**src/rtl/lot_sense.sv**
```systemverilog
// Input conditioning for the rush-hour controller: synchronizes and debounces
// the per-space occupancy sensors and turns the hour key into an hour counter.
module lot_sense #(
  parameter int unsigned DEBOUNCE_CYCLES = 16
) (
  input  logic       clk,
  input  logic       reset_n,
  input  logic [2:0] sensor,
  input  logic       hour_key,
  output logic [2:0] pp,
  output logic [2:0] hour,
  output logic [1:0] free_cnt,
  output logic       arrive,
  output logic       depart,
  output logic       day_end
);

  localparam int unsigned N_SPACES = 3;
  localparam int unsigned CNT_W    = (DEBOUNCE_CYCLES > 1) ? $clog2(DEBOUNCE_CYCLES) : 1;
  localparam logic [CNT_W-1:0] CNT_MAX = CNT_W'(DEBOUNCE_CYCLES - 1);

  logic [N_SPACES-1:0]            sens_s1;
  logic [N_SPACES-1:0]            sens_s2;
  logic                           key_s1;
  logic                           key_s2;
  logic                           key_prev;
  logic                           key_rise;
  logic [N_SPACES-1:0][CNT_W-1:0] cnt;
  logic [N_SPACES-1:0][CNT_W-1:0] cnt_next;
  logic [N_SPACES-1:0]            pp_next;

  // Two-flop synchronizers; key flops reset high so a key held through reset is not a press.
  always_ff @(posedge clk or negedge reset_n) begin
    if (!reset_n) begin
      sens_s1  <= '0;
      sens_s2  <= '0;
      key_s1   <= 1'b1;
      key_s2   <= 1'b1;
      key_prev <= 1'b1;
    end else begin
      sens_s1  <= sensor;
      sens_s2  <= sens_s1;
      key_s1   <= hour_key;
      key_s2   <= key_s1;
      key_prev <= key_s2;
    end
  end

  assign key_rise = key_s2 & ~key_prev;

  // Per-space debounce: a disagreement must persist DEBOUNCE_CYCLES cycles to flip pp.
  always_comb begin
    pp_next  = pp;
    cnt_next = '0;
    for (int unsigned i = 0; i < N_SPACES; i++) begin
      if (sens_s2[i] != pp[i]) begin
        if (cnt[i] == CNT_MAX) begin
          pp_next[i] = sens_s2[i];
        end else begin
          cnt_next[i] = cnt[i] + CNT_W'(1);
        end
      end
    end
  end

  always_ff @(posedge clk or negedge reset_n) begin
    if (!reset_n) begin
      pp     <= '0;
      cnt    <= '0;
      arrive <= 1'b0;
      depart <= 1'b0;
    end else begin
      pp     <= pp_next;
      cnt    <= cnt_next;
      arrive <= |(pp_next & ~pp);
      depart <= |(~pp_next & pp);
    end
  end

  // Hour counter wraps 7 -> 0 and flags the end of the day on that edge.
  always_ff @(posedge clk or negedge reset_n) begin
    if (!reset_n) begin
      hour    <= '0;
      day_end <= 1'b0;
    end else begin
      day_end <= key_rise && (hour == 3'd7);
      if (key_rise) begin
        hour <= hour + 3'd1;
      end
    end
  end

  always_comb begin
    free_cnt = {1'b0, ~pp[0]} + {1'b0, ~pp[1]} + {1'b0, ~pp[2]};
  end

endmodule
```
**config.mk**
```make
export PLATFORM = ihp-sg13g2
export DESIGN_NAME = lot_sense
export DESIGN_NICKNAME = d
export VERILOG_FILES = /design/src/rtl/lot_sense.sv
export SDC_FILE = /design/constraint.sdc
export NUM_CORES = 1
export LEC_CHECK = 0
export BUFFER_PORTS_ARGS = -buffer_cell sg13g2_buf_2
export CAP_MARGIN = 20
export CORE_MARGIN = 25
export CORE_UTILIZATION = 40
export CTS_CLUSTER_DIAMETER = 80
export DETAILED_ROUTE_END_ITERATION = 10
export HOLD_SLACK_MARGIN = 0.02
export RECOVER_POWER = 50
export SKIP_LAST_GASP = 1
export SYNTH_ARGS = -nofsm -noshare
export SYNTH_HDL_FRONTEND = slang
export SYNTH_SLANG_ARGS = --single-unit
export TNS_END_PERCENT = 50
```
**constraint.sdc**
```tcl
create_clock -name clk -period 0.8 [get_ports clk]
set_input_delay 0.16 -clock clk [delete_from_list [all_inputs] [get_ports clk]]
set_output_delay 0.16 -clock clk [all_outputs]
set_load 0.02 [all_outputs]
```
==> results.cfg, run 1 <==
[detailed_routing]
drt_iter0_markers = 36
drt-pass1-iter-count = 3
antenna_left = 0
dr_wl_metal4_um = 26
drc_errors = 0
wl_metal2_um = 1370
wl_um = 2800
wl_metal3_um = 1400
routed_via_density = 5.62
wl_per_cell_um = 22.4
num_vias = 702

[synthesis]
synth_area_sq_um = 2110
seq_area_frac_synth_pct = 69.5
syn_inst = 86
syn_avg_cell_area_sq_um = 24.6
synth_flop_cell = dfrbpq_1
synth.cells.most_frequent = dfrbpq_1 (30), nor2_1 (12), xor2_1 (9)
ys_ff_latch = 30
synth_most_common_cell = dfrbpq_1
synth_top_cell_by_area = dfrbpq_1
synth_top_area_share_pct = 69.5
synth_nets = 92
yosysUniqueCellTypes = 15
synth_warnings = 1
synthTopCellsByArea = dfrbpq_1 (70%), xor2_1 (6.2%), xnor2_1 (5.5%)

[cts]
cts_max_level = 3
numClockSinks = 30
cts_root_buf = buf_4
cts.clk_slew.worst_paths_ps = 40
cts_buffers = 9
cts_tree = done
clockBufferDepth = 2
insertion_delay_ps = 210

[sta]
max_clock_freq_mhz = 1090
finalSetupViolCount = 3
fin_crit_sh_pct = 114
fin_ws_ps = -115
drv_fanout = 0
maxSlewHeadroom_pct = 90.9
rsz0062_at_grt = true
fin_crit_ps = 915
worst_pin_slew_ps = 229
holdWs_ps = 55.9
hold_viol_final = 0
slew_viol_final = 0
finalClockSkew_ps = 3.61

[pwr]
p_per_area_nw_per_um2 = 1280
pwr-share-comb_pct = 7.3
seqPwrFrac_pct = 69.5
switching_share_pct = 16.2
vdd_drop_max_mv = 11.6
power.internal_mw = 2.72
p_sw_uw = 528
clock_power_share_pct = 23.2
p_leak_nw = 164

[floorplan]
start_util_pct = 43.1
taps = 0
die_h_um = 123
core_area_sq_um = 4900
fp.dieW_um = 123
die_area_sq_um = 15100
io_pins = 17
num_rows = 18

[setup_path]
crit_required_ps = 640
ff2ff_setup_slack_ps = 70
worstSetupStartpointType = flip-flop
critPathKind = flip-flop to output port
ff2ff_path_depth = 2
timing.rr.start = cnt[4]
worstReg2RegEnd = pp[1]
end_kind = output port
critPathArrivalTime_ps = 750
cp_max_fo = 4

[placed_design]
routabilityCongestion = 0.484
dp.cells = 108
io_buffers = 16
dpl.hpwl_um = 2030

[hold_path]
hp-start = hour_key
hp-class = primary input to flip-flop
hold_depth = 2
min_to = key_s1

[global_route]
grt_util_all_layers_pct = 2.80
antenna_found_initial = 0
grt_overflow_total = 0
grt_max_degree = 9
grt_pass1_wl_um = 4490
grt_pass1_vias = 756

[finish]
drive_gt1_share_pct = 23.2
final_cells = 125
diodes = 0
area_growth_pct = 19.9
nets = 131

[job]
drv_cap = 0

[status]
violations = setup timing
status = finished with violations
[cell type report]
class / count / area (sq um)
inverters: 1 / 5.44
fillers: 259 / 2360
flip-flops and latches: 30 / 1480
clock inverters: 2 / 10.9
clock buffers: 9 / 131
multi-input cells: 55 / 639
repair buffers: 28 / 274
[power groups by stage]
stage                     sequential (mW)  clock, mW  combinational, mW
after global placement               2.28          0              0.233
after CTS                            2.26      0.785              0.240
after floorplan                      2.32          0             0.0812
after detailed placement             2.28          0              0.237
final                                2.26      0.754              0.237
after global routing                 2.28      0.839              0.263
[through the flow]
stage	total power, mW	area (sq um)	setup WS (ps)	setup TNS (ps)	utilization (%)
global placement	2.51	2310	53.9	0	47.1
finish	3.25	2530	-115	-241	51.7
global route	3.38	2530	-182	-460	51.7
floorplan	2.40	2110	13.1	0	-
detailed placement	2.52	2310	49.3	0	47.1
CTS	3.29	2470	-140	-309	50.4
[critical path, stage by stage (launching register included)]
cell      delay [ps]
dfrbpq_2         200
xor2_1           120
xnor2_1          110
buf_2            120
[worst max path at each step]
stage	from	to	slack [ps]	depth (start not counted)
after floorplan	pp[1]	free_cnt[0]	10	2
after global placement	pp[2]	free_cnt[0]	50	3
after detailed placement	pp[2]	free_cnt[0]	50	3
after CTS	pp[2]	free_cnt[0]	-140	3
after global routing	pp[2]	free_cnt[0]	-180	3
final	pp[2]	free_cnt[0]	-110	3
[per-layer routing]
layer / part of all wire, % / track usage, % / vias to the layer above
Metal5: 0 / 0 / -
Metal4: 0.93 / 0 / 0
Metal3: 50 / 5.34 / 2
Metal2: 49 / 5.91 / 313
Metal1: - / - / 387
[repair_timing]
item | in CTS | in global routing
hold buffers | 0 | 3
pin swaps | 1 | 3
hold endpoints to repair | 0 | 3
setup buffers | 2 | 1
endpoints found under the setup margin | 3 | 9
gates resized for setup | 2 | 3
[state kept, by name, summed over array words and instances, names as in the netlist]
| register | flops |
|---|---|
| arrive | 1 |
| cnt | 12 |
| day_end | 1 |
| depart | 1 |
| hour | 3 |
| key_prev | 1 |
| key_s1 | 1 |
| key_s2 | 1 |
| pp | 3 |
| sens_s1 | 3 |
| sens_s2 | 3 |
[kinds of logic after synthesis]
family	count (synthesis)	share of synthesized area (%)
and+or+nand+nor	33	14.9
DFF	30	69.5
xor gates and xnor gates	17	11.7
muxes	3	2.58
AOI/OAI and AO/OA	2	1.03
buffers and inverters	1	0.258
[placed cells by master (no fill, tap or decap)]
cell	instances
dfrbpq_1	27
buf_2	15
nor2_1	12
xor2_1	9
buf_4	9
buf_1	9
xnor2_1	8
nand3b_1	6
nand3_1	5
nand2_1	4
inv_1	3
and4_1	3
mux2_1	3
dlygate4sd3_1	3
dfrbpq_2	3
a21o_1	1
o21ai_1	1
nor2b_2	1
and3_1	1
and2_1	1
buf_8	1
No activity file was read; power rests on OpenSTA's default activity.
==> inputs of run 2 (changes only) <==
--- a/config.mk
+++ b/config.mk
@@ -8,11 +8,13 @@
 export BUFFER_PORTS_ARGS = -buffer_cell sg13g2_buf_2
 export CAP_MARGIN = 20
 export CORE_MARGIN = 25
-export CORE_UTILIZATION = 40
+export CORE_UTILIZATION = 49
 export CTS_CLUSTER_DIAMETER = 80
 export DETAILED_ROUTE_END_ITERATION = 10
 export HOLD_SLACK_MARGIN = 0.02
+export PLACE_DENSITY = 0.75
 export RECOVER_POWER = 50
+export REMOVE_ABC_BUFFERS = 1
 export SKIP_LAST_GASP = 1
 export SYNTH_ARGS = -nofsm -noshare
 export SYNTH_HDL_FRONTEND = slang
==> results.cfg, run 2 (same netlist as run 1, synthesis figures left out) <==
[setup_path]
end_kind = output port
critPathKind = flip-flop to output port
critPathArrivalTime_ps = 780
crit_required_ps = 640
path_delay_family = flip-flops
crit_slowest_cell = dfrbpq_2
path_cells = xor2_1 -> xnor2_1 -> buf_2
worstSetupStartpointType = flip-flop
slowest_delay_ps = 220
critPathBufInv = 1
cp_max_fo = 4

[sta]
hold_viol_final = 0
slew_viol_final = 0
rsz0062_at_grt = true
worst_pin_slew_ps = 224
finalSetupViolCount = 2
drv_fanout = 0
setup_tns_ps = -245
fin_crit_ps = 939
holdWs_ps = 195
finalClockSkew_ps = 5.10
maxSlewHeadroom_pct = 91.1
fin_crit_sh_pct = 117
max_clock_freq_mhz = 1060
fin_ws_ps = -139

[finish]
fillers = 190
largest-register = cnt
diodes = 0
nets = 130
final_area_sq_um = 2490
drive_gt1_share_pct = 24.2
area_growth_pct = 18.0
final_cell_mix = dfrbpq_1 (27), buf_2 (24), nor2_1 (12)
multi_input_area_sq_um = 639
seqCellArea_sq_um = 1480
final_cells = 124
final_common_cell = dfrbpq_1
largest_register_ffs = 12

[global_route]
grt_util_all_layers_pct = 3.26
grt_overflow_total = 0
grt_pass1_vias = 747
grt_pass1_wl_um = 4690
grt_max_degree = 9
antenna_found_initial = 0

[floorplan]
io_pins = 17
die_h_um = 116
die_area_sq_um = 13400
core_area_sq_um = 3920
fp.dieW_um = 116
taps = 0
start_util_pct = 53.9
num_rows = 16

[detailed_routing]
routed_via_density = 5.53
wl_metal2_um = 1530
drt_iter0_markers = 53
num_vias = 686
wl_metal3_um = 1270
dr_wl_metal4_um = 12
drt-pass1-iter-count = 4
antenna_left = 0
wl_um = 2810
wl_per_cell_um = 22.7
drc_errors = 0

[cts]
cts.clk_slew.worst_paths_ps = 50
insertion_delay_ps = 220
cts_buffers = 9
cts_root_buf = buf_2
cts_max_level = 3
numClockSinks = 30
clockBufferDepth = 2
cts_tree = done

[status]
violations = setup timing
status = finished with violations

[placed_design]
place_ws_ps = 59.2
io_buffers = 16
dp.cells = 108
placed_area_sq_um = 2310
routabilityCongestion = 0.492
dpl.hpwl_um = 2080

[job]
drv_cap = 0

[hold_path]
hp-class = flip-flop to flip-flop

[pwr]
p_per_area_nw_per_um2 = 1220
vdd_drop_max_mv = 6.40
p_leak_nw = 103
run 2: routing by layer:
metal / global-route usage (%) / share of wire, % / vias to the layer above
Metal5: 0 / 0 / -
Metal4: 0 / 0.43 / 0
Metal3: 5.22 / 45 / 2
Metal2: 8.16 / 55 / 299
Metal1: - / - / 385
run 2: path summary, 6_finish.rpt:
path | start | end | slack, ps | cells past startpoint
min reg2reg | sens_s1[2] | sens_s2[2] | 200 | 0
min in group asynchronous | reset_n | sens_s1[2] | 210 | 1
max in group asynchronous | reset_n | cnt[1] | 300 | 2
max | pp[1] | free_cnt[0] | -140 | 3
max reg2reg | cnt[4] | pp[1] | 70 | 2
min | sens_s1[2] | sens_s2[2] | 200 | 0
run 2: where the power goes:
part | switching [mW] | total (mW) | internal [mW]
registers | 0.0719 | 2.25 | 2.18
logic | 0.118 | 0.237 | 0.119
clock network | 0.320 | 0.547 | 0.227
run 2: layout make-up:
type	instances	share of cell area (%)
clock buffers	9	3.27
clock inverters	2	0.436
multi-input cells	55	25.6
inverters	1	0.218
repair buffers	27	11.3
flip-flops and latches	30	59.1
run 2: stage by stage:
step	total power, mW	util (%)
finish	3.04	63.7
global route	3.15	63.7
CTS	3.06	62.7
detailed placement	2.52	58.8
global placement	2.51	58.8
floorplan	2.40	-
run 2: what timing repair did:
item | CTS | global route
hold buffers | 3 | 1
cloned | 0 | 0
setup buffers | 0 | 1
endpoints found under the hold margin | 3 | 1
pin swaps | 2 | 1
setup endpoints to repair | 3 | 3
gates resized for setup | 5 | 2
==> inputs of run 3 (changes only) <==
--- a/config.mk
+++ b/config.mk
@@ -8,11 +8,11 @@
 export BUFFER_PORTS_ARGS = -buffer_cell sg13g2_buf_2
 export CAP_MARGIN = 20
 export CORE_MARGIN = 25
-export CORE_UTILIZATION = 49
+export CORE_UTILIZATION = 50
 export CTS_CLUSTER_DIAMETER = 80
 export DETAILED_ROUTE_END_ITERATION = 10
 export HOLD_SLACK_MARGIN = 0.02
-export PLACE_DENSITY = 0.75
+export PLACE_DENSITY = 0.74
 export RECOVER_POWER = 50
 export REMOVE_ABC_BUFFERS = 1
 export SKIP_LAST_GASP = 1
==> constraint.sdc (replaced) <==
create_clock -name clk -period 0.9 [get_ports clk]
set_input_delay 0.18 -clock clk [delete_from_list [all_inputs] [get_ports clk]]
set_output_delay 0.18 -clock clk [all_outputs]
set_load 0.02 [all_outputs]
==> results.cfg, run 3 (same netlist as run 1, synthesis figures left out) <==
[status]
status = finished with violations
violations = setup timing

[detailed_routing]
num_vias = 708
antenna_left = 0
drt-pass1-iter-count = 4
wl_per_cell_um = 21.2
wl_um = 2630
drc_errors = 0
drt_iter0_markers = 31
routed_via_density = 5.71

[pwr]
power_mw = 2.69
p_per_area_nw_per_um2 = 1090
vdd_drop_max_mv = 4.97
p_leak_nw = 104

[finish]
seqCellArea_sq_um = 1480
final_common_cell = dfrbpq_1
area_growth_pct = 16.6
final_cell_mix = dfrbpq_1 (27), buf_2 (25), nor2_1 (12)
nets = 130
largest_register_ffs = 12
final_cells = 124
diodes = 0
largest-register = cnt
drive_gt1_share_pct = 23.4
final_area_sq_um = 2460
multi_input_area_sq_um = 639
fillers = 185

[sta]
rsz0062_at_grt = true
finalSetupViolCount = 2
max_clock_freq_mhz = 1060
hold_viol_final = 0
fin_ws_ps = -39.0
drv_fanout = 0
worst_pin_slew_ps = 216
slew_viol_final = 0
finalClockSkew_ps = 5.86
holdWs_ps = 60.3
maxSlewHeadroom_pct = 91.4
fin_crit_sh_pct = 104
fin_crit_ps = 939

[setup_path]
ff2ff_setup_slack_ps = 170
critPathArrivalTime_ps = 760
cp_max_fo = 3
critPathKind = flip-flop to output port
worstSetupStartpointType = flip-flop
crit_required_ps = 720
end_kind = output port

[cts]
cts_max_level = 3
cts_tree = done
clockBufferDepth = 2
numClockSinks = 30
insertion_delay_ps = 220
cts.clk_slew.worst_paths_ps = 50
cts_root_buf = buf_2
cts_buffers = 9

[floorplan]
die_area_sq_um = 13200
die_h_um = 115
taps = 0
io_pins = 17
start_util_pct = 54.3
fp.dieW_um = 115
core_area_sq_um = 3890
num_rows = 16

[placed_design]
io_buffers = 16
place_ws_ps = 109
routabilityCongestion = 0.476
placed_area_sq_um = 2300
dpl.hpwl_um = 1940
dp.cells = 108

[global_route]
grt_pass1_wl_um = 4380
top_usage_layer = Metal2
grt_max_degree = 9
metal3_usage_pct = 5.94
antenna_found_initial = 0
metal2_usage_pct = 7.16
grt_pass1_vias = 772
metal4_usage_pct = 0
grt_util_all_layers_pct = 3.25
grt_overflow_total = 0

[hold_path]
hp-class = primary input to flip-flop

[job]
drv_cap = 0
==> run 3: final cells by class <==
type | instances | share of cell area (%)
Sequential cell | 30 | 59.9
Multi-Input combinational cell | 55 | 25.9
Timing Repair Buffer | 27 | 10.2
Clock buffer | 9 | 3.31
Clock inverter | 2 | 0.442
Inverter | 1 | 0.221
==> run 3: critical path, cell delays in order (launching register included) <==
cell and delay [ps]:
dfrbpq_2 190, buf_1 80, a21o_1 110, o21ai_1 40, buf_2 120
==> run 3: per-layer routing <==
layer   routed length [um]  vias up
Metal2                1290      316
Metal5                   0        -
Metal1                   -      388
Metal4                  10        0
Metal3                1330        4
==> run 3: worst paths after layout <==
path / endpoint / cells past startpoint / from
max in group asynchronous: cnt[11] / 2 / reset_n
min in group asynchronous: sens_s2[1] / 1 / reset_n
hold reg to reg: sens_s2[1] / 0 / sens_s1[1]
setup reg to reg: pp[1] / 2 / cnt[4]
hold / removal: key_s1 / 2 / hour_key
setup / recovery: free_cnt[1] / 4 / pp[1]
==> run 3: what timing repair did <==
action	CTS	global route
cloned	0	0
gates resized for setup	3	0
pin swaps	1	1
setup endpoints to repair	3	3
hold endpoints to repair	0	3
setup buffers	1	1
hold buffers	0	3
==> run 3: through the flow <==
step | util [%] | TNS (ps)
after floorplan | - | 0
after global placement | 59.2 | 0
after detailed placement | 59.2 | 0
after CTS | 61.9 | -76.2
after global routing | 63.3 | -254
final | 63.3 | -61.6
==> run 3: report_power, final <==
| group | switching (mW) | internal, mW | total, mW |
|---|---|---|---|
| clock network | 0.273 | 0.202 | 0.475 |
| registers | 0.0640 | 1.94 | 2.00 |
| logic | 0.103 | 0.104 | 0.207 |
| total | 0.439 | 2.25 | 2.69 |
